<file path="config.mk">
export PLATFORM = ihp-sg13g2
export DESIGN_NAME = hsv_mode_engine_flat
export DESIGN_NICKNAME = d
export VERILOG_FILES = /design/src/rtl/hsv_pkg.sv /design/src/rtl/hsv_mode_engine_if.sv /design/src/rtl/hsv2rgb_seq.sv /design/src/rtl/hsv_mode_engine.sv /design/src/flat_wrapper.sv
export SDC_FILE = /design/constraint.sdc
export NUM_CORES = 2
export LEC_CHECK = 0
export ABC_AREA = 1
export BUFFER_PORTS_ARGS = -buffer_cell sg13g2_buf_2
export CORE_MARGIN = 25
export CORE_UTILIZATION = 50
export DETAILED_ROUTE_END_ITERATION = 8
export PLACE_DENSITY_LB_ADDON = 0.12
export SYNTH_ARGS = -nofsm -noshare
export SYNTH_HDL_FRONTEND = slang
export SYNTH_SLANG_ARGS = --single-unit
export TNS_END_PERCENT = 5
</file>
<file path="constraint.sdc">
create_clock -name clk -period 4.8 [get_ports clk]
set_clock_uncertainty 0.1 [all_clocks]
set_input_delay 0.24 -clock clk [delete_from_list [all_inputs] [get_ports clk]]
set_output_delay 0.24 -clock clk [all_outputs]
set_load 0.05 [all_outputs]
</file>
<file path="src/rtl/hsv_pkg.sv">
`default_nettype none
// +----------------------------------------------------------------------------+
// | Module   : hsv_pkg                                                         |
// | Purpose  : Shared constants, converter state type and hue wrap helper for  |
// |            the HSV mode engine.                                            |
// | Revision : 1.0 - initial release                                           |
// +----------------------------------------------------------------------------+
package hsv_pkg;

   // Mode codes produced by the button mode selector
   localparam logic [3:0] MODE_HUE_INIT  = 4'd0;
   localparam logic [3:0] MODE_HUE_ADD60 = 4'd1;
   localparam logic [3:0] MODE_HUE_STEP  = 4'd2;
   localparam logic [3:0] MODE_HUE_SET   = 4'd3;
   localparam logic [3:0] MODE_SAT_SET   = 4'd4;
   localparam logic [3:0] MODE_VAL_SET   = 4'd5;
   localparam logic [3:0] MODE_SV_HALF   = 4'd6;

   localparam logic [8:0]  HUE_MAX  = 9'd359;
   localparam logic [6:0]  PCT_MAX  = 7'd100;
   localparam logic [6:0]  PCT_HALF = 7'd50;
   localparam logic [7:0]  SCALE_8B = 8'd255;
   localparam logic [12:0] SCALE_QT = 13'd6000;   // 60 (degrees/sector) * 100 (percent)

   typedef enum logic [2:0] {
      ST_IDLE   = 3'd0,
      ST_SECTOR = 3'd1,
      ST_MUL    = 3'd2,
      ST_DIV_VM = 3'd3,
      ST_DIV_P  = 3'd4,
      ST_DIV_Q  = 3'd5,
      ST_DIV_T  = 3'd6,
      ST_OUT    = 3'd7
   } conv_state_t;

   // (h + inc) mod 360, valid for h <= 359 and inc <= 60
   function automatic logic [8:0] hue_add(input logic [8:0] h, input logic [8:0] inc);
      logic [9:0] sum;
      sum = {1'b0, h} + {1'b0, inc};
      if (sum > {1'b0, HUE_MAX})
         return 9'(sum - 10'd360);
      return 9'(sum);
   endfunction

endpackage
`default_nettype wire

</file>
<file path="src/rtl/hsv_mode_engine_if.sv">
`default_nettype none
// +----------------------------------------------------------------------------+
// | Module   : hsv_mode_engine_if                                              |
// | Purpose  : Bundles the mode engine's user-facing signals.                  |
// |            master : drives mode, h_in, s_in, v_in; observes the results.   |
// |            slave  : the engine; drives hue/sat/val, rgb_*, conv_done, pwm. |
// | Revision : 1.0 - initial release                                           |
// +----------------------------------------------------------------------------+
interface hsv_mode_engine_if;
   logic [3:0] mode;
   logic [8:0] h_in;
   logic [6:0] s_in;
   logic [6:0] v_in;
   logic [8:0] hue;
   logic [6:0] sat;
   logic [6:0] val;
   logic [7:0] rgb_r;
   logic [7:0] rgb_g;
   logic [7:0] rgb_b;
   logic       conv_done;
   logic       pwm_r;
   logic       pwm_g;
   logic       pwm_b;

   modport master (
      output mode, h_in, s_in, v_in,
      input  hue, sat, val, rgb_r, rgb_g, rgb_b, conv_done, pwm_r, pwm_g, pwm_b
   );

   modport slave (
      input  mode, h_in, s_in, v_in,
      output hue, sat, val, rgb_r, rgb_g, rgb_b, conv_done, pwm_r, pwm_g, pwm_b
   );
endinterface
`default_nettype wire

</file>
<file path="src/rtl/hsv2rgb_seq.sv">
`default_nettype none
// +----------------------------------------------------------------------------+
// | Module   : hsv2rgb_seq                                                     |
// | Purpose  : Multi-cycle HSV -> RGB888 converter built around one shared     |
// |            restoring divider (quotient always fits in 8 bits).             |
// | Ports    : clk, reset          - clock, synchronous active-high reset      |
// |            start, h, s, v      - start pulse and operands (latched)        |
// |            busy                - conversion in progress                    |
// |            done, r, g, b       - one-cycle pulse with updated colour       |
// | Revision : 1.0 - initial release                                           |
// +----------------------------------------------------------------------------+
module hsv2rgb_seq
   import hsv_pkg::*;
(
   input  logic       clk,
   input  logic       reset,
   input  logic       start,
   input  logic [8:0] h,
   input  logic [6:0] s,
   input  logic [6:0] v,
   output logic       busy,
   output logic       done,
   output logic [7:0] r,
   output logic [7:0] g,
   output logic [7:0] b
);

   conv_state_t state_q, state_d;
   logic [6:0]  s_q, s_d, v_q, v_d;
   logic [2:0]  sec_q, sec_d;
   logic [5:0]  f_q, f_d;
   logic [6:0]  kp_q, kp_d;             // 100 - s
   logic [12:0] kq_q, kq_d, kt_q, kt_d; // 6000 - s*f, 6000 - s*(60-f)
   logic [20:0] num_q, num_d;           // dividend / running remainder
   logic [12:0] den_q, den_d;
   logic [7:0]  quo_q, quo_d;
   logic [2:0]  bit_q, bit_d;           // quotient bit under trial
   logic [7:0]  vm_q, vm_d, p_q, p_d, q_q, q_d, t_q, t_d;
   logic [7:0]  r_q, r_d, g_q, g_d, b_q, b_d;
   logic        done_q, done_d;

   // One restoring-division step: try subtracting den << bit
   logic [20:0] trial, num_step;
   logic [7:0]  quo_step;
   logic        fits, last;
   logic [12:0] sf, sg;

   always_comb begin
      trial    = 21'(den_q) << bit_q;
      fits     = (num_q >= trial);
      num_step = fits ? (num_q - trial) : num_q;
      quo_step = fits ? (quo_q | (8'd1 << bit_q)) : quo_q;
      last     = (bit_q == 3'd0);
      sf       = 13'(s_q) * 13'(f_q);
      sg       = 13'(s_q) * 13'(7'd60 - {1'b0, f_q});
   end

   always_comb begin
      state_d = state_q;
      s_d = s_q;  v_d = v_q;  sec_d = sec_q;  f_d = f_q;
      kp_d = kp_q;  kq_d = kq_q;  kt_d = kt_q;
      num_d = num_q;  den_d = den_q;  quo_d = quo_q;  bit_d = bit_q;
      vm_d = vm_q;  p_d = p_q;  q_d = q_q;  t_d = t_q;
      r_d = r_q;  g_d = g_q;  b_d = b_q;
      done_d = 1'b0;

      if (state_q inside {ST_SECTOR, ST_DIV_VM, ST_DIV_P, ST_DIV_Q, ST_DIV_T}) begin
         num_d = num_step;
         quo_d = quo_step;
         bit_d = bit_q - 3'd1;
      end

      case (state_q)
         ST_IDLE: begin
            if (start) begin
               s_d     = s;
               v_d     = v;
               num_d   = 21'(h);
               den_d   = 13'd60;
               quo_d   = '0;
               bit_d   = 3'd2;            // h <= 359 < 60*8
               state_d = ST_SECTOR;
            end
         end
         ST_SECTOR: begin
            if (last) begin
               sec_d   = quo_step[2:0];
               f_d     = num_step[5:0];
               state_d = ST_MUL;
            end
         end
         ST_MUL: begin
            kp_d    = PCT_MAX - s_q;
            kq_d    = SCALE_QT - sf;
            kt_d    = SCALE_QT - sg;
            num_d   = 21'(v_q) * 21'(SCALE_8B);
            den_d   = 13'(PCT_MAX);
            quo_d   = '0;
            bit_d   = 3'd7;
            state_d = ST_DIV_VM;
         end
         ST_DIV_VM: begin
            if (last) begin
               vm_d    = quo_step;
               num_d   = 21'(quo_step) * 21'(kp_q);
               den_d   = 13'(PCT_MAX);
               quo_d   = '0;
               bit_d   = 3'd7;
               state_d = ST_DIV_P;
            end
         end
         ST_DIV_P: begin
            if (last) begin
               p_d     = quo_step;
               num_d   = 21'(vm_q) * 21'(kq_q);
               den_d   = SCALE_QT;
               quo_d   = '0;
               bit_d   = 3'd7;
               state_d = ST_DIV_Q;
            end
         end
         ST_DIV_Q: begin
            if (last) begin
               q_d     = quo_step;
               num_d   = 21'(vm_q) * 21'(kt_q);
               den_d   = SCALE_QT;
               quo_d   = '0;
               bit_d   = 3'd7;
               state_d = ST_DIV_T;
            end
         end
         ST_DIV_T: begin
            if (last) begin
               t_d     = quo_step;
               state_d = ST_OUT;
            end
         end
         ST_OUT: begin
            // All three channels and done are registered together
            case (sec_q)
               3'd0:    begin r_d = vm_q; g_d = t_q;  b_d = p_q;  end
               3'd1:    begin r_d = q_q;  g_d = vm_q; b_d = p_q;  end
               3'd2:    begin r_d = p_q;  g_d = vm_q; b_d = t_q;  end
               3'd3:    begin r_d = p_q;  g_d = q_q;  b_d = vm_q; end
               3'd4:    begin r_d = t_q;  g_d = p_q;  b_d = vm_q; end
               default: begin r_d = vm_q; g_d = p_q;  b_d = q_q;  end
            endcase
            done_d  = 1'b1;
            state_d = ST_IDLE;
         end
         default: state_d = ST_IDLE;
      endcase
   end

   always_ff @(posedge clk) begin
      if (reset) begin
         state_q <= ST_IDLE;
         s_q <= '0;  v_q <= '0;  sec_q <= '0;  f_q <= '0;
         kp_q <= '0;  kq_q <= '0;  kt_q <= '0;
         num_q <= '0;  den_q <= '0;  quo_q <= '0;  bit_q <= '0;
         vm_q <= '0;  p_q <= '0;  q_q <= '0;  t_q <= '0;
         r_q <= '0;  g_q <= '0;  b_q <= '0;
         done_q <= 1'b0;
      end else begin
         state_q <= state_d;
         s_q <= s_d;  v_q <= v_d;  sec_q <= sec_d;  f_q <= f_d;
         kp_q <= kp_d;  kq_q <= kq_d;  kt_q <= kt_d;
         num_q <= num_d;  den_q <= den_d;  quo_q <= quo_d;  bit_q <= bit_d;
         vm_q <= vm_d;  p_q <= p_d;  q_q <= q_d;  t_q <= t_d;
         r_q <= r_d;  g_q <= g_d;  b_q <= b_d;
         done_q <= done_d;
      end
   end

   assign busy = (state_q != ST_IDLE);
   assign done = done_q;
   assign r    = r_q;
   assign g    = g_q;
   assign b    = b_q;

endmodule
`default_nettype wire

</file>
<file path="src/rtl/hsv_mode_engine.sv">
`default_nettype none
// +----------------------------------------------------------------------------+
// | Module   : hsv_mode_engine                                                 |
// | Purpose  : Applies mode actions to the H/S/V registers, requests HSV->RGB  |
// |            conversions on any change and drives three 8-bit PWM outputs.   |
// | Ports    : clk, reset - clock, synchronous active-high reset               |
// |            bus        - slave side: mode/h_in/s_in/v_in in; hue/sat/val,   |
// |                         rgb_*, conv_done, pwm_* out                        |
// | Revision : 1.0 - initial release                                           |
// +----------------------------------------------------------------------------+
module hsv_mode_engine
   import hsv_pkg::*;
#(
   parameter int unsigned STEP_DIV = 4194304,
   parameter logic [8:0]  H_RESET  = 9'd120
)(
   input  logic             clk,
   input  logic             reset,
   hsv_mode_engine_if.slave bus
);

   localparam int unsigned         STEP_W    = (STEP_DIV > 1) ? $clog2(STEP_DIV) : 1;
   localparam logic [STEP_W-1:0]   STEP_LAST = STEP_W'(STEP_DIV - 1);

   logic [8:0]        hue_q, hue_d, hue_prev_q;
   logic [6:0]        sat_q, sat_d, sat_prev_q;
   logic [6:0]        val_q, val_d, val_prev_q;
   logic [3:0]        mode_prev_q;
   logic [STEP_W-1:0] step_q, step_d;
   logic              first_q;              // forces a conversion right after reset
   logic              pend_q, pend_d;
   logic [7:0]        pcnt_q, duty_r_q, duty_g_q, duty_b_q;
   logic [7:0]        duty_r_d, duty_g_d, duty_b_d;

   logic              entry, req, start;
   logic              conv_busy, conv_done;
   logic [7:0]        conv_r, conv_g, conv_b;

   hsv2rgb_seq u_conv (
      .clk   (clk),
      .reset (reset),
      .start (start),
      .h     (hue_q),
      .s     (sat_q),
      .v     (val_q),
      .busy  (conv_busy),
      .done  (conv_done),
      .r     (conv_r),
      .g     (conv_g),
      .b     (conv_b)
   );

   always_comb begin
      entry  = (bus.mode != mode_prev_q);
      hue_d  = hue_q;
      sat_d  = sat_q;
      val_d  = val_q;
      step_d = '0;

      case (bus.mode)
         MODE_HUE_INIT:  if (entry) hue_d = H_RESET;
         MODE_HUE_ADD60: if (entry) hue_d = hue_add(hue_q, 9'd60);
         MODE_HUE_STEP: begin
            // The entry cycle only clears the counter; stepping starts after it
            if (!entry) begin
               if (step_q == STEP_LAST)
                  hue_d = hue_add(hue_q, 9'd1);
               else
                  step_d = step_q + STEP_W'(1);
            end
         end
         MODE_HUE_SET:   hue_d = (bus.h_in > HUE_MAX) ? HUE_MAX : bus.h_in;
         MODE_SAT_SET:   sat_d = (bus.s_in > PCT_MAX) ? PCT_MAX : bus.s_in;
         MODE_VAL_SET:   val_d = (bus.v_in > PCT_MAX) ? PCT_MAX : bus.v_in;
         MODE_SV_HALF: begin
            if (entry) begin
               sat_d = PCT_HALF;
               val_d = PCT_HALF;
            end
         end
         default: ;
      endcase

      // A request while busy is folded into a single pending conversion,
      // which starts from the then-current H/S/V once the converter is idle.
      req    = first_q | (hue_q != hue_prev_q) | (sat_q != sat_prev_q) | (val_q != val_prev_q);
      start  = !conv_busy && (req || pend_q);
      pend_d = conv_busy && (req || pend_q);

      // Duty only reloads at the end of a PWM period
      duty_r_d = duty_r_q;
      duty_g_d = duty_g_q;
      duty_b_d = duty_b_q;
      if (pcnt_q == 8'hFF) begin
         duty_r_d = conv_r;
         duty_g_d = conv_g;
         duty_b_d = conv_b;
      end
   end

   always_ff @(posedge clk) begin
      if (reset) begin
         hue_q       <= H_RESET;
         sat_q       <= PCT_MAX;
         val_q       <= PCT_MAX;
         hue_prev_q  <= H_RESET;
         sat_prev_q  <= PCT_MAX;
         val_prev_q  <= PCT_MAX;
         mode_prev_q <= '0;
         step_q      <= '0;
         first_q     <= 1'b1;
         pend_q      <= 1'b0;
         pcnt_q      <= '0;
         duty_r_q    <= '0;
         duty_g_q    <= '0;
         duty_b_q    <= '0;
      end else begin
         hue_q       <= hue_d;
         sat_q       <= sat_d;
         val_q       <= val_d;
         hue_prev_q  <= hue_q;
         sat_prev_q  <= sat_q;
         val_prev_q  <= val_q;
         mode_prev_q <= bus.mode;
         step_q      <= step_d;
         first_q     <= 1'b0;
         pend_q      <= pend_d;
         pcnt_q      <= pcnt_q + 8'd1;
         duty_r_q    <= duty_r_d;
         duty_g_q    <= duty_g_d;
         duty_b_q    <= duty_b_d;
      end
   end

   assign bus.hue       = hue_q;
   assign bus.sat       = sat_q;
   assign bus.val       = val_q;
   assign bus.rgb_r     = conv_r;
   assign bus.rgb_g     = conv_g;
   assign bus.rgb_b     = conv_b;
   assign bus.conv_done = conv_done;
   assign bus.pwm_r     = (pcnt_q < duty_r_q);
   assign bus.pwm_g     = (pcnt_q < duty_g_q);
   assign bus.pwm_b     = (pcnt_q < duty_b_q);

endmodule
`default_nettype wire
</file>
<file path="src/flat_wrapper.sv">
// flat-port wrapper written by rule: the top's interface ports become plain ports
module hsv_mode_engine_flat import hsv_pkg::*;
#(
   parameter int unsigned STEP_DIV = 4194304,
   parameter logic [8:0]  H_RESET  = 9'd120
)
  (clk, reset, bus_mode, bus_h_in, bus_s_in, bus_v_in, bus_hue, bus_sat, bus_val, bus_rgb_r, bus_rgb_g, bus_rgb_b, bus_conv_done, bus_pwm_r, bus_pwm_g, bus_pwm_b);
  hsv_mode_engine_if bus_i ();
  input  logic clk;
  input  logic reset;
  input wire logic [$bits(bus_i.mode)-1:0] bus_mode;
  input wire logic [$bits(bus_i.h_in)-1:0] bus_h_in;
  input wire logic [$bits(bus_i.s_in)-1:0] bus_s_in;
  input wire logic [$bits(bus_i.v_in)-1:0] bus_v_in;
  output wire logic [$bits(bus_i.hue)-1:0] bus_hue;
  output wire logic [$bits(bus_i.sat)-1:0] bus_sat;
  output wire logic [$bits(bus_i.val)-1:0] bus_val;
  output wire logic [$bits(bus_i.rgb_r)-1:0] bus_rgb_r;
  output wire logic [$bits(bus_i.rgb_g)-1:0] bus_rgb_g;
  output wire logic [$bits(bus_i.rgb_b)-1:0] bus_rgb_b;
  output wire logic [$bits(bus_i.conv_done)-1:0] bus_conv_done;
  output wire logic [$bits(bus_i.pwm_r)-1:0] bus_pwm_r;
  output wire logic [$bits(bus_i.pwm_g)-1:0] bus_pwm_g;
  output wire logic [$bits(bus_i.pwm_b)-1:0] bus_pwm_b;
  assign bus_i.mode = bus_mode;
  assign bus_i.h_in = bus_h_in;
  assign bus_i.s_in = bus_s_in;
  assign bus_i.v_in = bus_v_in;
  assign bus_hue = bus_i.hue;
  assign bus_sat = bus_i.sat;
  assign bus_val = bus_i.val;
  assign bus_rgb_r = bus_i.rgb_r;
  assign bus_rgb_g = bus_i.rgb_g;
  assign bus_rgb_b = bus_i.rgb_b;
  assign bus_conv_done = bus_i.conv_done;
  assign bus_pwm_r = bus_i.pwm_r;
  assign bus_pwm_g = bus_i.pwm_g;
  assign bus_pwm_b = bus_i.pwm_b;
  hsv_mode_engine #(.STEP_DIV(STEP_DIV), .H_RESET(H_RESET)) u_core (.clk(clk), .reset(reset), .bus(bus_i));
endmodule
</file>
<file path="ihp-sg13g2_excerpts/config.mk">
# From ihp-sg13g2/config.mk (excerpt)
# A value set with ?= is a default, which the design's own settings replace.
export DONT_USE_CELLS += \
sg13g2_lgcp_1 \
sg13g2_sighold \
sg13g2_slgcp_1 \
sg13g2_dfrbp_2
export CORE_MARGIN ?= 17.5
export PLACE_DENSITY ?= 0.65
export MIN_ROUTING_LAYER    ?= Metal2
export MAX_ROUTING_LAYER    ?= Metal5
</file>
<file path="ihp-sg13g2_excerpts/tech.lef">
# From ihp-sg13g2/lef/sg13g2_tech.lef (excerpt)
LAYER Metal2
  TYPE ROUTING ;
  DIRECTION VERTICAL ;
  PITCH 0.48 ;
  WIDTH 0.20 ;
END Metal2
LAYER Metal3
  TYPE ROUTING ;
  DIRECTION HORIZONTAL ;
  PITCH 0.42 ;
  WIDTH 0.20 ;
END Metal3
LAYER Metal4
  TYPE ROUTING ;
  DIRECTION VERTICAL ;
  PITCH 0.48 ;
  WIDTH 0.20 ;
END Metal4
LAYER Metal5
  TYPE ROUTING ;
  DIRECTION HORIZONTAL ;
  PITCH 0.42 ;
  WIDTH 0.20 ;
END Metal5
# From ihp-sg13g2/lef/sg13g2_stdcell.lef (excerpt)
SITE CoreSite
  CLASS CORE ;
  SIZE 0.48 BY 3.78 ;
END CoreSite
</file>
<file path="ihp-sg13g2_excerpts/setRC.tcl">
# From ihp-sg13g2/setRC.tcl (excerpt)
# kohm/um and pF/um, for estimates until the routed wires are extracted.
set_layer_rc -layer Metal2 -resistance 2.53519E-03 -capacitance 1.69121E-04
set_layer_rc -layer Metal3 -resistance 1.54329E-03 -capacitance 1.82832E-04
set_layer_rc -layer Metal4 -resistance 6.31424E-04 -capacitance 1.66454E-04
set_layer_rc -layer Metal5 -resistance 6.84051E-04 -capacitance 8.57431E-05
set_wire_rc -signal -resistance 2.07259E-03 -capacitance 1.73072E-04
set_wire_rc -clock -resistance 2.48603E-03 -capacitance 1.44812E-04
</file>
<file path="ihp-sg13g2_excerpts/cells.lib">
/* An excerpt, not the whole library; the values are those that the flow read. It holds, for a
   selection of cell families, the type with the most total area after synthesis. Some cells of the
   worst setup path after layout are included. Delay tables are given for some arcs of that path,
   cut to the rows and columns near its slews and loads. Where several tables fit an arc's edges,
   the slowest sets its delay; tables that set no delay on this path are left out. Everything else
   is left out. */
/* ihp-sg13g2/lib/sg13g2_stdcell_typ_1p20V_25C.lib */
library (sg13g2_stdcell_typ_1p20V_25C) {
  delay_model : table_lookup;
  capacitive_load_unit (1,pf);
  leakage_power_unit : "1pW";
  time_unit : "1ns";
  voltage_unit : "1V";
  input_threshold_pct_fall : 50;
  input_threshold_pct_rise : 50;
  nom_temperature : 25;
  nom_voltage : 1.2;
  output_threshold_pct_fall : 50;
  output_threshold_pct_rise : 50;
  slew_lower_threshold_pct_fall : 20;
  slew_lower_threshold_pct_rise : 20;
  slew_upper_threshold_pct_fall : 80;
  slew_upper_threshold_pct_rise : 80;
  operating_conditions (sg13g2_stdcell_typ_1p20V_25C) {
    process : 1;
    temperature : 25;
    voltage : 1.2;
  }
  lu_table_template (TIMING_DELAY_7x7ds1) {
    variable_1 : input_net_transition;
    variable_2 : total_output_net_capacitance;
  }
  cell (sg13g2_a21oi_1) {
    area : 9.072;
    cell_leakage_power : 114.477;
    pin (Y) {
      direction : "output";
      function : "!((A1*A2)+B1)";
      max_capacitance : 0.3;
    }
    pin (A1) {
      direction : "input";
      capacitance : 0.00301392;
      rise_capacitance : 0.00298592;
      fall_capacitance : 0.00304192;
    }
    pin (A2) {
      direction : "input";
      capacitance : 0.00304949;
      rise_capacitance : 0.00309582;
      fall_capacitance : 0.00300316;
    }
    pin (B1) {
      direction : "input";
      capacitance : 0.00287829;
      rise_capacitance : 0.0029488;
      fall_capacitance : 0.00280779;
    }
  }
  cell (sg13g2_a21oi_2) {
    area : 14.5152;
    pin (Y) {
      direction : "output";
      function : "!((A1*A2)+B1)";
      max_capacitance : 0.6;
      timing () {
        related_pin : "B1";
        timing_sense : negative_unate;
        timing_type : combinational;
        when : "(A1 * !A2)";
        cell_fall (TIMING_DELAY_7x7ds1) {
          index_1 ("0.0186, 0.0966");
          index_2 ("0.001, 0.0468");
          values ( \
            "0.0200406, 0.0739098", \
            "0.0394624, 0.119988" \
          );
        }
      }
    }
    pin (A1) {
      direction : "input";
      capacitance : 0.00581304;
      rise_capacitance : 0.00575811;
      fall_capacitance : 0.00586796;
    }
    pin (A2) {
      direction : "input";
      capacitance : 0.00608028;
      rise_capacitance : 0.00617136;
      fall_capacitance : 0.0059892;
    }
    pin (B1) {
      direction : "input";
      capacitance : 0.00564011;
      rise_capacitance : 0.00578165;
      fall_capacitance : 0.00549856;
    }
  }
  cell (sg13g2_buf_8) {
    area : 23.5872;
    pin (X) {
      direction : "output";
      function : "A";
      max_capacitance : 2.4;
      timing () {
        related_pin : "A";
        timing_sense : positive_unate;
        timing_type : combinational;
        cell_rise (TIMING_DELAY_7x7ds1) {
          index_1 ("0.0186, 0.0966, 0.174");
          index_2 ("0.001, 0.1872, 0.312");
          values ( \
            "0.0558704, 0.128711, 0.172578", \
            "0.0936785, 0.167695, 0.211413", \
            "0.118276, 0.194256, 0.23788" \
          );
        }
      }
    }
    pin (A) {
      direction : "input";
      capacitance : 0.00856578;
      rise_capacitance : 0.00870885;
      fall_capacitance : 0.00842272;
    }
  }
  cell (sg13g2_dfrbpq_1) {
    area : 48.9888;
    cell_leakage_power : 510.516;
    pin (Q) {
      direction : "output";
      function : "IQ";
      max_capacitance : 0.3;
    }
    pin (CLK) {
      direction : "input";
      capacitance : 0.00276968;
      rise_capacitance : 0.00296935;
      fall_capacitance : 0.00253673;
    }
    pin (D) {
      direction : "input";
      capacitance : 0.00141962;
      rise_capacitance : 0.00140953;
      fall_capacitance : 0.00142972;
    }
    pin (RESET_B) {
      direction : "input";
      capacitance : 0.00508666;
      rise_capacitance : 0.00509659;
      fall_capacitance : 0.00507838;
    }
    ff (IQ,IQN) {
      clear : "RESET_B'";
      clocked_on : "CLK";
      next_state : "D";
    }
  }
  cell (sg13g2_dfrbpq_2) {
    area : 50.8032;
    pin (Q) {
      direction : "output";
      function : "IQ";
      max_capacitance : 0.6;
      timing () {
        related_pin : "CLK";
        timing_sense : non_unate;
        timing_type : rising_edge;
        cell_rise (TIMING_DELAY_7x7ds1) {
          index_1 ("0.0186, 0.0966, 0.174");
          index_2 ("0.001, 0.0468");
          values ( \
            "0.167479, 0.239245", \
            "0.205028, 0.276785", \
            "0.230715, 0.302456" \
          );
        }
      }
    }
    pin (CLK) {
      direction : "input";
      capacitance : 0.00277906;
      rise_capacitance : 0.00297907;
      fall_capacitance : 0.00254571;
    }
    pin (D) {
      direction : "input";
      capacitance : 0.00142328;
      rise_capacitance : 0.00141333;
      fall_capacitance : 0.00143324;
    }
    pin (RESET_B) {
      direction : "input";
      capacitance : 0.00513072;
      rise_capacitance : 0.00514108;
      fall_capacitance : 0.00512209;
    }
    ff (IQ,IQN) {
      clear : "RESET_B'";
      clocked_on : "CLK";
      next_state : "D";
    }
  }
  cell (sg13g2_nand2_1) {
    area : 7.2576;
    cell_leakage_power : 81.2456;
    pin (Y) {
      direction : "output";
      function : "!(A*B)";
      max_capacitance : 0.3;
    }
    pin (A) {
      direction : "input";
      capacitance : 0.00288593;
      rise_capacitance : 0.00292764;
      fall_capacitance : 0.00284422;
    }
    pin (B) {
      direction : "input";
      capacitance : 0.00297812;
      rise_capacitance : 0.00309603;
      fall_capacitance : 0.0028602;
    }
  }
  cell (sg13g2_nand2_2) {
    area : 10.8864;
    pin (Y) {
      direction : "output";
      function : "!(A*B)";
      max_capacitance : 0.6;
      timing () {
        related_pin : "B";
        timing_sense : negative_unate;
        timing_type : combinational;
        cell_fall (TIMING_DELAY_7x7ds1) {
          index_1 ("0.0186, 0.0966, 0.174, 0.3294");
          index_2 ("0.001, 0.0468");
          values ( \
            "0.0335398, 0.133185", \
            "0.0573555, 0.170153", \
            "0.0707263, 0.201703", \
            "0.0874377, 0.253501" \
          );
        }
      }
    }
    pin (A) {
      direction : "input";
      capacitance : 0.00559162;
      rise_capacitance : 0.00568422;
      fall_capacitance : 0.00549903;
    }
    pin (B) {
      direction : "input";
      capacitance : 0.00571313;
      rise_capacitance : 0.00595231;
      fall_capacitance : 0.00547395;
    }
  }
  cell (sg13g2_nor2_1) {
    area : 7.2576;
    cell_leakage_power : 82.9235;
    pin (Y) {
      direction : "output";
      function : "!(A+B)";
      max_capacitance : 0.3;
    }
    pin (A) {
      direction : "input";
      capacitance : 0.00304068;
      rise_capacitance : 0.00301218;
      fall_capacitance : 0.00306918;
    }
    pin (B) {
      direction : "input";
      capacitance : 0.00291906;
      rise_capacitance : 0.00299277;
      fall_capacitance : 0.00284534;
    }
  }
  cell (sg13g2_nor2b_2) {
    area : 12.7008;
    pin (Y) {
      direction : "output";
      function : "!(A+!B_N)";
      max_capacitance : 0.6;
      timing () {
        related_pin : "A";
        timing_sense : negative_unate;
        timing_type : combinational;
        cell_rise (TIMING_DELAY_7x7ds1) {
          index_1 ("0.0186, 0.0966, 0.174");
          index_2 ("0.001, 0.0468");
          values ( \
            "0.0307219, 0.166918", \
            "0.0513053, 0.202243", \
            "0.0617032, 0.235822" \
          );
        }
      }
    }
    pin (A) {
      direction : "input";
      capacitance : 0.00567165;
      rise_capacitance : 0.00582798;
      fall_capacitance : 0.00551533;
    }
    pin (B_N) {
      direction : "input";
      capacitance : 0.00268047;
      rise_capacitance : 0.00272502;
      fall_capacitance : 0.00263592;
    }
  }
  cell (sg13g2_xnor2_1) {
    area : 14.5152;
    cell_leakage_power : 194.767;
    pin (Y) {
      direction : "output";
      function : "!(A^B)";
      max_capacitance : 0.3;
    }
    pin (A) {
      direction : "input";
      capacitance : 0.00562179;
      rise_capacitance : 0.00565498;
      fall_capacitance : 0.0055886;
    }
    pin (B) {
      direction : "input";
      capacitance : 0.00508831;
      rise_capacitance : 0.00510961;
      fall_capacitance : 0.00506701;
    }
  }
}
</file>
Cells and area after synthesis, for the excerpt's cell types --
Cells by type:
- dfrbpq_1 | count 259, area of all instances 12688.1 sq um
- nand2_1 | count 684, area of all instances 4964.2 sq um
- xnor2_1 | count 287, area of all instances 4165.9 sq um
- a21oi_1 | count 430, area of all instances 3901.0 sq um
- nor2_1 | count 410, area of all instances 2975.6 sq um
- nand2_2 | count 66, area of all instances 718.5 sq um
- buf_8 | count 8, area of all instances 188.7 sq um
- a21oi_2 | count 10, area of all instances 145.2 sq um
- nor2b_2 | count 1, area of all instances 12.7 sq um
- other types (27) | count 1938, area of all instances 17855.0 sq um
- all cells | count 4093, area of all instances 47614.8 sq um

Worst setup path after layout, arc by arc --
Extracted parasitics: loads include the wires, and delays are computed at the effective capacitance, not at the whole load.
Start of the path: path kind reg-to-reg, clock arrival at the launching flip-flop 0.2808 ns
Arcs:
- dfrbpq_2 | timing arc CLK to Q, edge in and out rise to rise, input wire delay 0.0000 ns, slew at the input 0.0255 ns, load capacitance 0.0292 pF, arc delay 0.2148 ns
- buf_8 | timing arc A to X, edge in and out rise to rise, input wire delay 0.0004 ns, slew at the input 0.0704 ns, load capacitance 0.0250 pF, arc delay 0.0904 ns
- inv_8 | timing arc A to Y, edge in and out rise to fall, input wire delay 0.0003 ns, slew at the input 0.0277 ns, load capacitance 0.0275 pF, arc delay 0.0261 ns
- nand2_2 | timing arc A to Y, edge in and out fall to rise, input wire delay 0.0003 ns, slew at the input 0.0177 ns, load capacitance 0.0073 pF, arc delay 0.0292 ns
- nand2_2 | timing arc B to Y, edge in and out rise to fall, input wire delay 0.0001 ns, slew at the input 0.0345 ns, load capacitance 0.0149 pF, arc delay 0.0693 ns
- nand2_2 | timing arc A to Y, edge in and out fall to rise, input wire delay 0.0001 ns, slew at the input 0.0596 ns, load capacitance 0.0077 pF, arc delay 0.0417 ns
- nor2b_1 | timing arc A to Y, edge in and out rise to fall, input wire delay 0.0000 ns, slew at the input 0.0370 ns, load capacitance 0.0062 pF, arc delay 0.0403 ns
- nor2b_2 | timing arc A to Y, edge in and out fall to rise, input wire delay 0.0000 ns, slew at the input 0.0335 ns, load capacitance 0.0102 pF, arc delay 0.0625 ns
- a21oi_2 | timing arc B1 to Y, edge in and out rise to fall, input wire delay 0.0001 ns, slew at the input 0.0597 ns, load capacitance 0.0086 pF, arc delay 0.0415 ns
- o21ai_1 | timing arc A1 to Y, edge in and out fall to rise, input wire delay 0.0001 ns, slew at the input 0.0511 ns, load capacitance 0.0134 pF, arc delay 0.1667 ns
- nand2_2 | timing arc B to Y, edge in and out rise to fall, input wire delay 0.0001 ns, slew at the input 0.1625 ns, load capacitance 0.0096 pF, arc delay 0.0928 ns
- nand2_2 | timing arc A to Y, edge in and out fall to rise, input wire delay 0.0000 ns, slew at the input 0.0544 ns, load capacitance 0.0087 pF, arc delay 0.0420 ns
- [28 not listed]
- nand2_2 | timing arc A to Y, edge in and out rise to fall, input wire delay 0.0001 ns, slew at the input 0.0438 ns, load capacitance 0.0103 pF, arc delay 0.0563 ns
- nand2_2 | timing arc A to Y, edge in and out fall to rise, input wire delay 0.0001 ns, slew at the input 0.0573 ns, load capacitance 0.0139 pF, arc delay 0.0516 ns
- nand2_2 | timing arc A to Y, edge in and out rise to fall, input wire delay 0.0001 ns, slew at the input 0.0498 ns, load capacitance 0.0102 pF, arc delay 0.0580 ns
- nand2_2 | timing arc A to Y, edge in and out fall to rise, input wire delay 0.0001 ns, slew at the input 0.0541 ns, load capacitance 0.0110 pF, arc delay 0.0456 ns
- nand2_2 | timing arc A to Y, edge in and out rise to fall, input wire delay 0.0001 ns, slew at the input 0.0452 ns, load capacitance 0.0144 pF, arc delay 0.0662 ns
- nand2_2 | timing arc A to Y, edge in and out fall to rise, input wire delay 0.0002 ns, slew at the input 0.0566 ns, load capacitance 0.0076 pF, arc delay 0.0408 ns
- nand3_1 | timing arc A to Y, edge in and out rise to fall, input wire delay 0.0000 ns, slew at the input 0.0322 ns, load capacitance 0.0120 pF, arc delay 0.1162 ns
- nand2_2 | timing arc A to Y, edge in and out fall to rise, input wire delay 0.0001 ns, slew at the input 0.1194 ns, load capacitance 0.0073 pF, arc delay 0.0550 ns
- nand3_1 | timing arc A to Y, edge in and out rise to fall, input wire delay 0.0001 ns, slew at the input 0.0429 ns, load capacitance 0.0120 pF, arc delay 0.1202 ns
- nand2_2 | timing arc A to Y, edge in and out fall to rise, input wire delay 0.0001 ns, slew at the input 0.1300 ns, load capacitance 0.0062 pF, arc delay 0.0544 ns
- nand2_2 | timing arc A to Y, edge in and out rise to fall, input wire delay 0.0000 ns, slew at the input 0.0428 ns, load capacitance 0.0068 pF, arc delay 0.0478 ns
- a21oi_2 | timing arc A1 to Y, edge in and out fall to rise, input wire delay 0.0001 ns, slew at the input 0.0400 ns, load capacitance 0.0035 pF, arc delay 0.0570 ns
End of the path: arrival time 4.5189 ns, data required time 4.8610 ns, slack 0.3421 ns

==> summary.txt <==
=================================================================================
Switching power ....................................................      5.91 mW
Average routed wire per standard cell ..............................      22.9 µm
Part of the power in registers .....................................        0.262
Reg-to-reg critical path endpoint .................................. u_core.u_conv.num_q[14]
Reported max-cap violation count ...................................            0
DIE WIDTH ..........................................................       359 µm
Simple-gate area share of the yosys netlist ........................        0.285
Yosys warns ........................................................            1
Critical path type ................................................. flop to flop
Power density over cell area .......................................   262 nW/µm²
Mean instance size in the synthesized netlist ......................     11.6 µm²
F_max ..............................................................      224 MHz
Fin crit share .....................................................        0.929
Via total after detailed routing ...................................        25797
Share of layout cells above drive strength 1 .......................       0.0558
CTS clock-pin slew for the worst setup and hold paths ..............      0.03 ns
Residual overflow from global routing ..............................            0
Seq cells post-synth ...............................................          259
Reg2reg setup slack ................................................      0.34 ns
Layout net count ...................................................         4505
Worst Hold Launch ..................................................  bus_v_in[0]
Area fraction in compound gates after synthesis ....................        0.183
Family with the most delay on the worst path ....................... simple AND/OR/NAND/NOR gates
Site row count .....................................................           81
Tap cell count .....................................................            0
Clock Root Buffer .................................................. sg13g2_buf_16
Vias in the first global route .....................................        25328
Count of final hold-check violations ...............................            0
Flip-flop cell with the highest count after synthesis .............. sg13g2_dfrbpq_1
Multiplexer area fraction after synthesis ..........................     0.000381
Max-fanout violation count .........................................            0
Detailed placer's ending HPWL ......................................     84600 µm
Stage delay of the slowest cell on the critical path ...............      0.21 ns
# H-tree levels ....................................................            3
Iteration-0 DRC count of the detailed router .......................         1335
Sort of element at the start of the critical path ..................         flop
Height of the die ..................................................       359 µm
Master of the slowest instance on the critical path ................ sg13g2_dfrbpq_2
Setup violations, final ............................................            0
Global-route wire length before repair .............................    159000 µm
CTS tree ...........................................................         done
Share of power burned in combinational logic .......................        0.574
Reg2reg start ...................................................... u_core.u_conv.bit_q[0]
Synthesized instance count .........................................         4093
Synth cell types ...................................................           36
Proportion of synthesized chip area in sequential cells ............        0.266
Wire length after detailed routing .................................    103000 µm
Data arrival at the endpoint of the critical path ..................      4.52 ns
Clock share of power ...............................................        0.163
Post-synthesis instance area .......................................    47600 µm²
Largest family of logic cells by synthesized area .................. simple AND/OR/NAND/NOR gates
Sw frac ............................................................        0.431
Number of buffers created by CTS ...................................           42
Library cell with the highest instance count after synthesis ....... sg13g2_nand2_1
Smallest hold slack ................................................    0.0633 ns
Source-to-sink clock delay at the later pin of the worst-skew pair .      0.29 ns
Die footprint ......................................................   129000 µm²
Total global-route track usage .....................................        0.103
Unrepaired setup endpoints after global routing ....................          yes
Placeable core region ..............................................    94400 µm²
Residual DRC .......................................................            0
P_int ..............................................................      7.79 mW
Hold Path Class .................................................... input pin to flop
Global placer's final weighted congestion ..........................        0.512
Result of the run .................................................. finished clean
Diode count ........................................................            0
Slew at the pin with the worst max-slew slack ......................     0.903 ns
Area share of xor/xnor cells in the synthesized design .............        0.169
Hold path endpoint ................................................. u_core.bus.val[0]
Worst slew margin relative to its limit ............................        0.640
Depth of the most critical reg-to-reg path .........................           51
CP startpoint ...................................................... u_core.u_conv.bit_q[0]
Initial core utilization ...........................................        0.505
Maximum number of buffers from clock root to sink ..................            3
Final cell count without fillers ...................................         4482
Synth area leader .................................................. sg13g2_dfrbpq_1
Top cell by count, worst path ...................................... sg13g2_nand2_2
Post-route minimum period ..........................................      4.46 ns
Count of placed standard cells including taps ......................         4397
VDD IR max .........................................................      30.2 mV
Maximum fanout encountered on the critical timing path .............            8
Required time of the worst setup path ..............................      4.86 ns
Number of pins exceeding their max-slew limit in the final report ..            0
Clock sink count ...................................................          259
DRT Pass-1 Iters ...................................................            5
Hold Path Stages ...................................................            3
Most numerous cell types in the synthesized netlist ................ 684 x sg13g2_nand2_1, 447 x sg13g2_inv_1, 430 x sg13g2_a21oi_1, 410 x sg13g2_nor2_1, 298 x sg13g2_o21ai_1
Largest cells by area after synthesis .............................. sg13g2_dfrbpq_1 27%, sg13g2_nand2_1 10%, sg13g2_xnor2_1 8.7%
Pin count of the biggest net entering global routing ...............            9
Type of destination of the critical path ...........................         flop
Remaining antenna violation count after routing ....................            0
Via-per-instance ratio .............................................         5.76
Finished Core Util .................................................        0.555
Number of antenna violations at the first check in global routing ..            0
Area Overhead vs Synth .............................................        9.94%
Pleak ..............................................................      2800 nW
Number of buffer and inverter instances along the worst setup path .            2
Fraction of post-synthesis cell area in the top cell type by area ..        0.266
Port Buffer Count ..................................................           79
Number of ports placed on the die boundary .........................           80
=================================================================================
power groups by stage:
| stage | combinational (mW) | clock, mW | sequential, mW |
|---|---|---|---|
| 3_3_place_gp | 7.60 | 0 | 3.61 |
| 6_report | 7.87 | 2.24 | 3.59 |
| 4_1_cts | 7.68 | 2.25 | 3.59 |
| 5_1_grt | 8.65 | 2.33 | 3.63 |
| 2_1_floorplan | 6.00 | 0 | 3.44 |
| 3_5_place_dp | 7.65 | 0 | 3.61 |
kinds of logic after synthesis:
logic type / Yosys count
and+or+nand+nor: 1688
AOI/OAI and AO/OA: 895
buffers and inverters: 693
xor gates and xnor gates: 556
DFF: 259
muxes: 1
other: 1
tightest hold or removal path, cell delays in order:
cell	delay, ns
sg13g2_buf_2	0.06
sg13g2_nand3_1	0.05
sg13g2_o21ai_1	0.05
layout by cell type, fill, tap and decap left out, drive strengths merged, types with 13 or more instances in the layout:
cell type | synthesis | routed
dfrbpq | 259 | 259
a21o | 59 | 59
xor2 | 269 | 269
a21oi | 440 | 440
o21ai | 298 | 298
nor2b | 96 | 96
nor2 | 422 | 422
nand3 | 158 | 158
tiehi | 1 | 259
nand2 | 750 | 750
nand2b | 100 | 100
a22oi | 62 | 62
nor3 | 56 | 56
inv | 458 | 458
xnor2 | 287 | 287
buf | 235 | 362
nand4 | 13 | 13
or2 | 13 | 13
and2 | 52 | 52
a221oi | 36 | 36
registers in the layout, indices dropped and copies added, names as in the netlist, 8 cells and up:
signal,cells
u_core.u_conv.vm_q,8
u_core.u_conv.q_q,8
u_core.u_conv.g,8
u_core.u_conv.r,8
u_core.u_conv.p_q,8
u_core.u_conv.quo_q,8
u_core.u_conv.num_q,21
u_core.duty_r_q,8
u_core.bus.hue,9
u_core.u_conv.kq_q,13
u_core.pcnt_q,8
u_core.duty_g_q,8
u_core.hue_prev_q,9
u_core.u_conv.t_q,8
u_core.duty_b_q,8
u_core.step_q,22
u_core.u_conv.kt_q,12
u_core.u_conv.b,8
final cells by class:
type | count | area [µm²]
Fill cell | 5718 | 42000
Sequential cell | 259 | 12700
Timing Repair Buffer | 316 | 2530
Clock buffer | 50 | 2270
Inverter | 458 | 2570
Multi-Input combinational cell | 3140 | 30400
Tie cell | 259 | 1880
worst max path at each step:
| stage | to | depth (start not counted) |
|---|---|---|
| 6_report | u_core.u_conv.num_q[14] | 51 |
| 4_1_cts | u_core.u_conv.num_q[14] | 51 |
| 5_1_grt | u_core.u_conv.num_q[14] | 53 |
| 2_1_floorplan | u_core.u_conv.num_q[14] | 50 |
| 3_3_place_gp | u_core.u_conv.num_q[14] | 51 |
| 3_5_place_dp | u_core.u_conv.num_q[14] | 51 |
stage by stage:
step           cell area (µm²)  power (mW)  setup WS (ns)  setup TNS (ns)
2_1_floorplan            49500        9.44          0.820               0
3_3_place_gp             49700        11.2          0.293               0
3_5_place_dp             49700        11.3          0.171               0
4_1_cts                  52000        13.5          0.187               0
5_1_grt                  52300        14.6         -0.123          -0.268
6_report                 52300        13.7          0.342               0
timing repair:
item | CTS | global route
resized for setup | 0 | 17
endpoints found under the setup margin | 0 | 7
endpoints found under the hold margin | 3 | 1
setup buffers | 0 | 31
hold buffers | 3 | 1
metal layers:
metal | wire length [µm] | track usage | up-vias | part of all wire
Metal1 | - | - | 13759 | -
Metal2 | 53300 | 0.250 | 11494 | 0.52
Metal3 | 45300 | 0.169 | 538 | 0.44
Metal4 | 3900 | 0.000824 | 6 | 0.038
Metal5 | 38 | 0 | - | 0.00037
(Power assumes the default switching activity.)
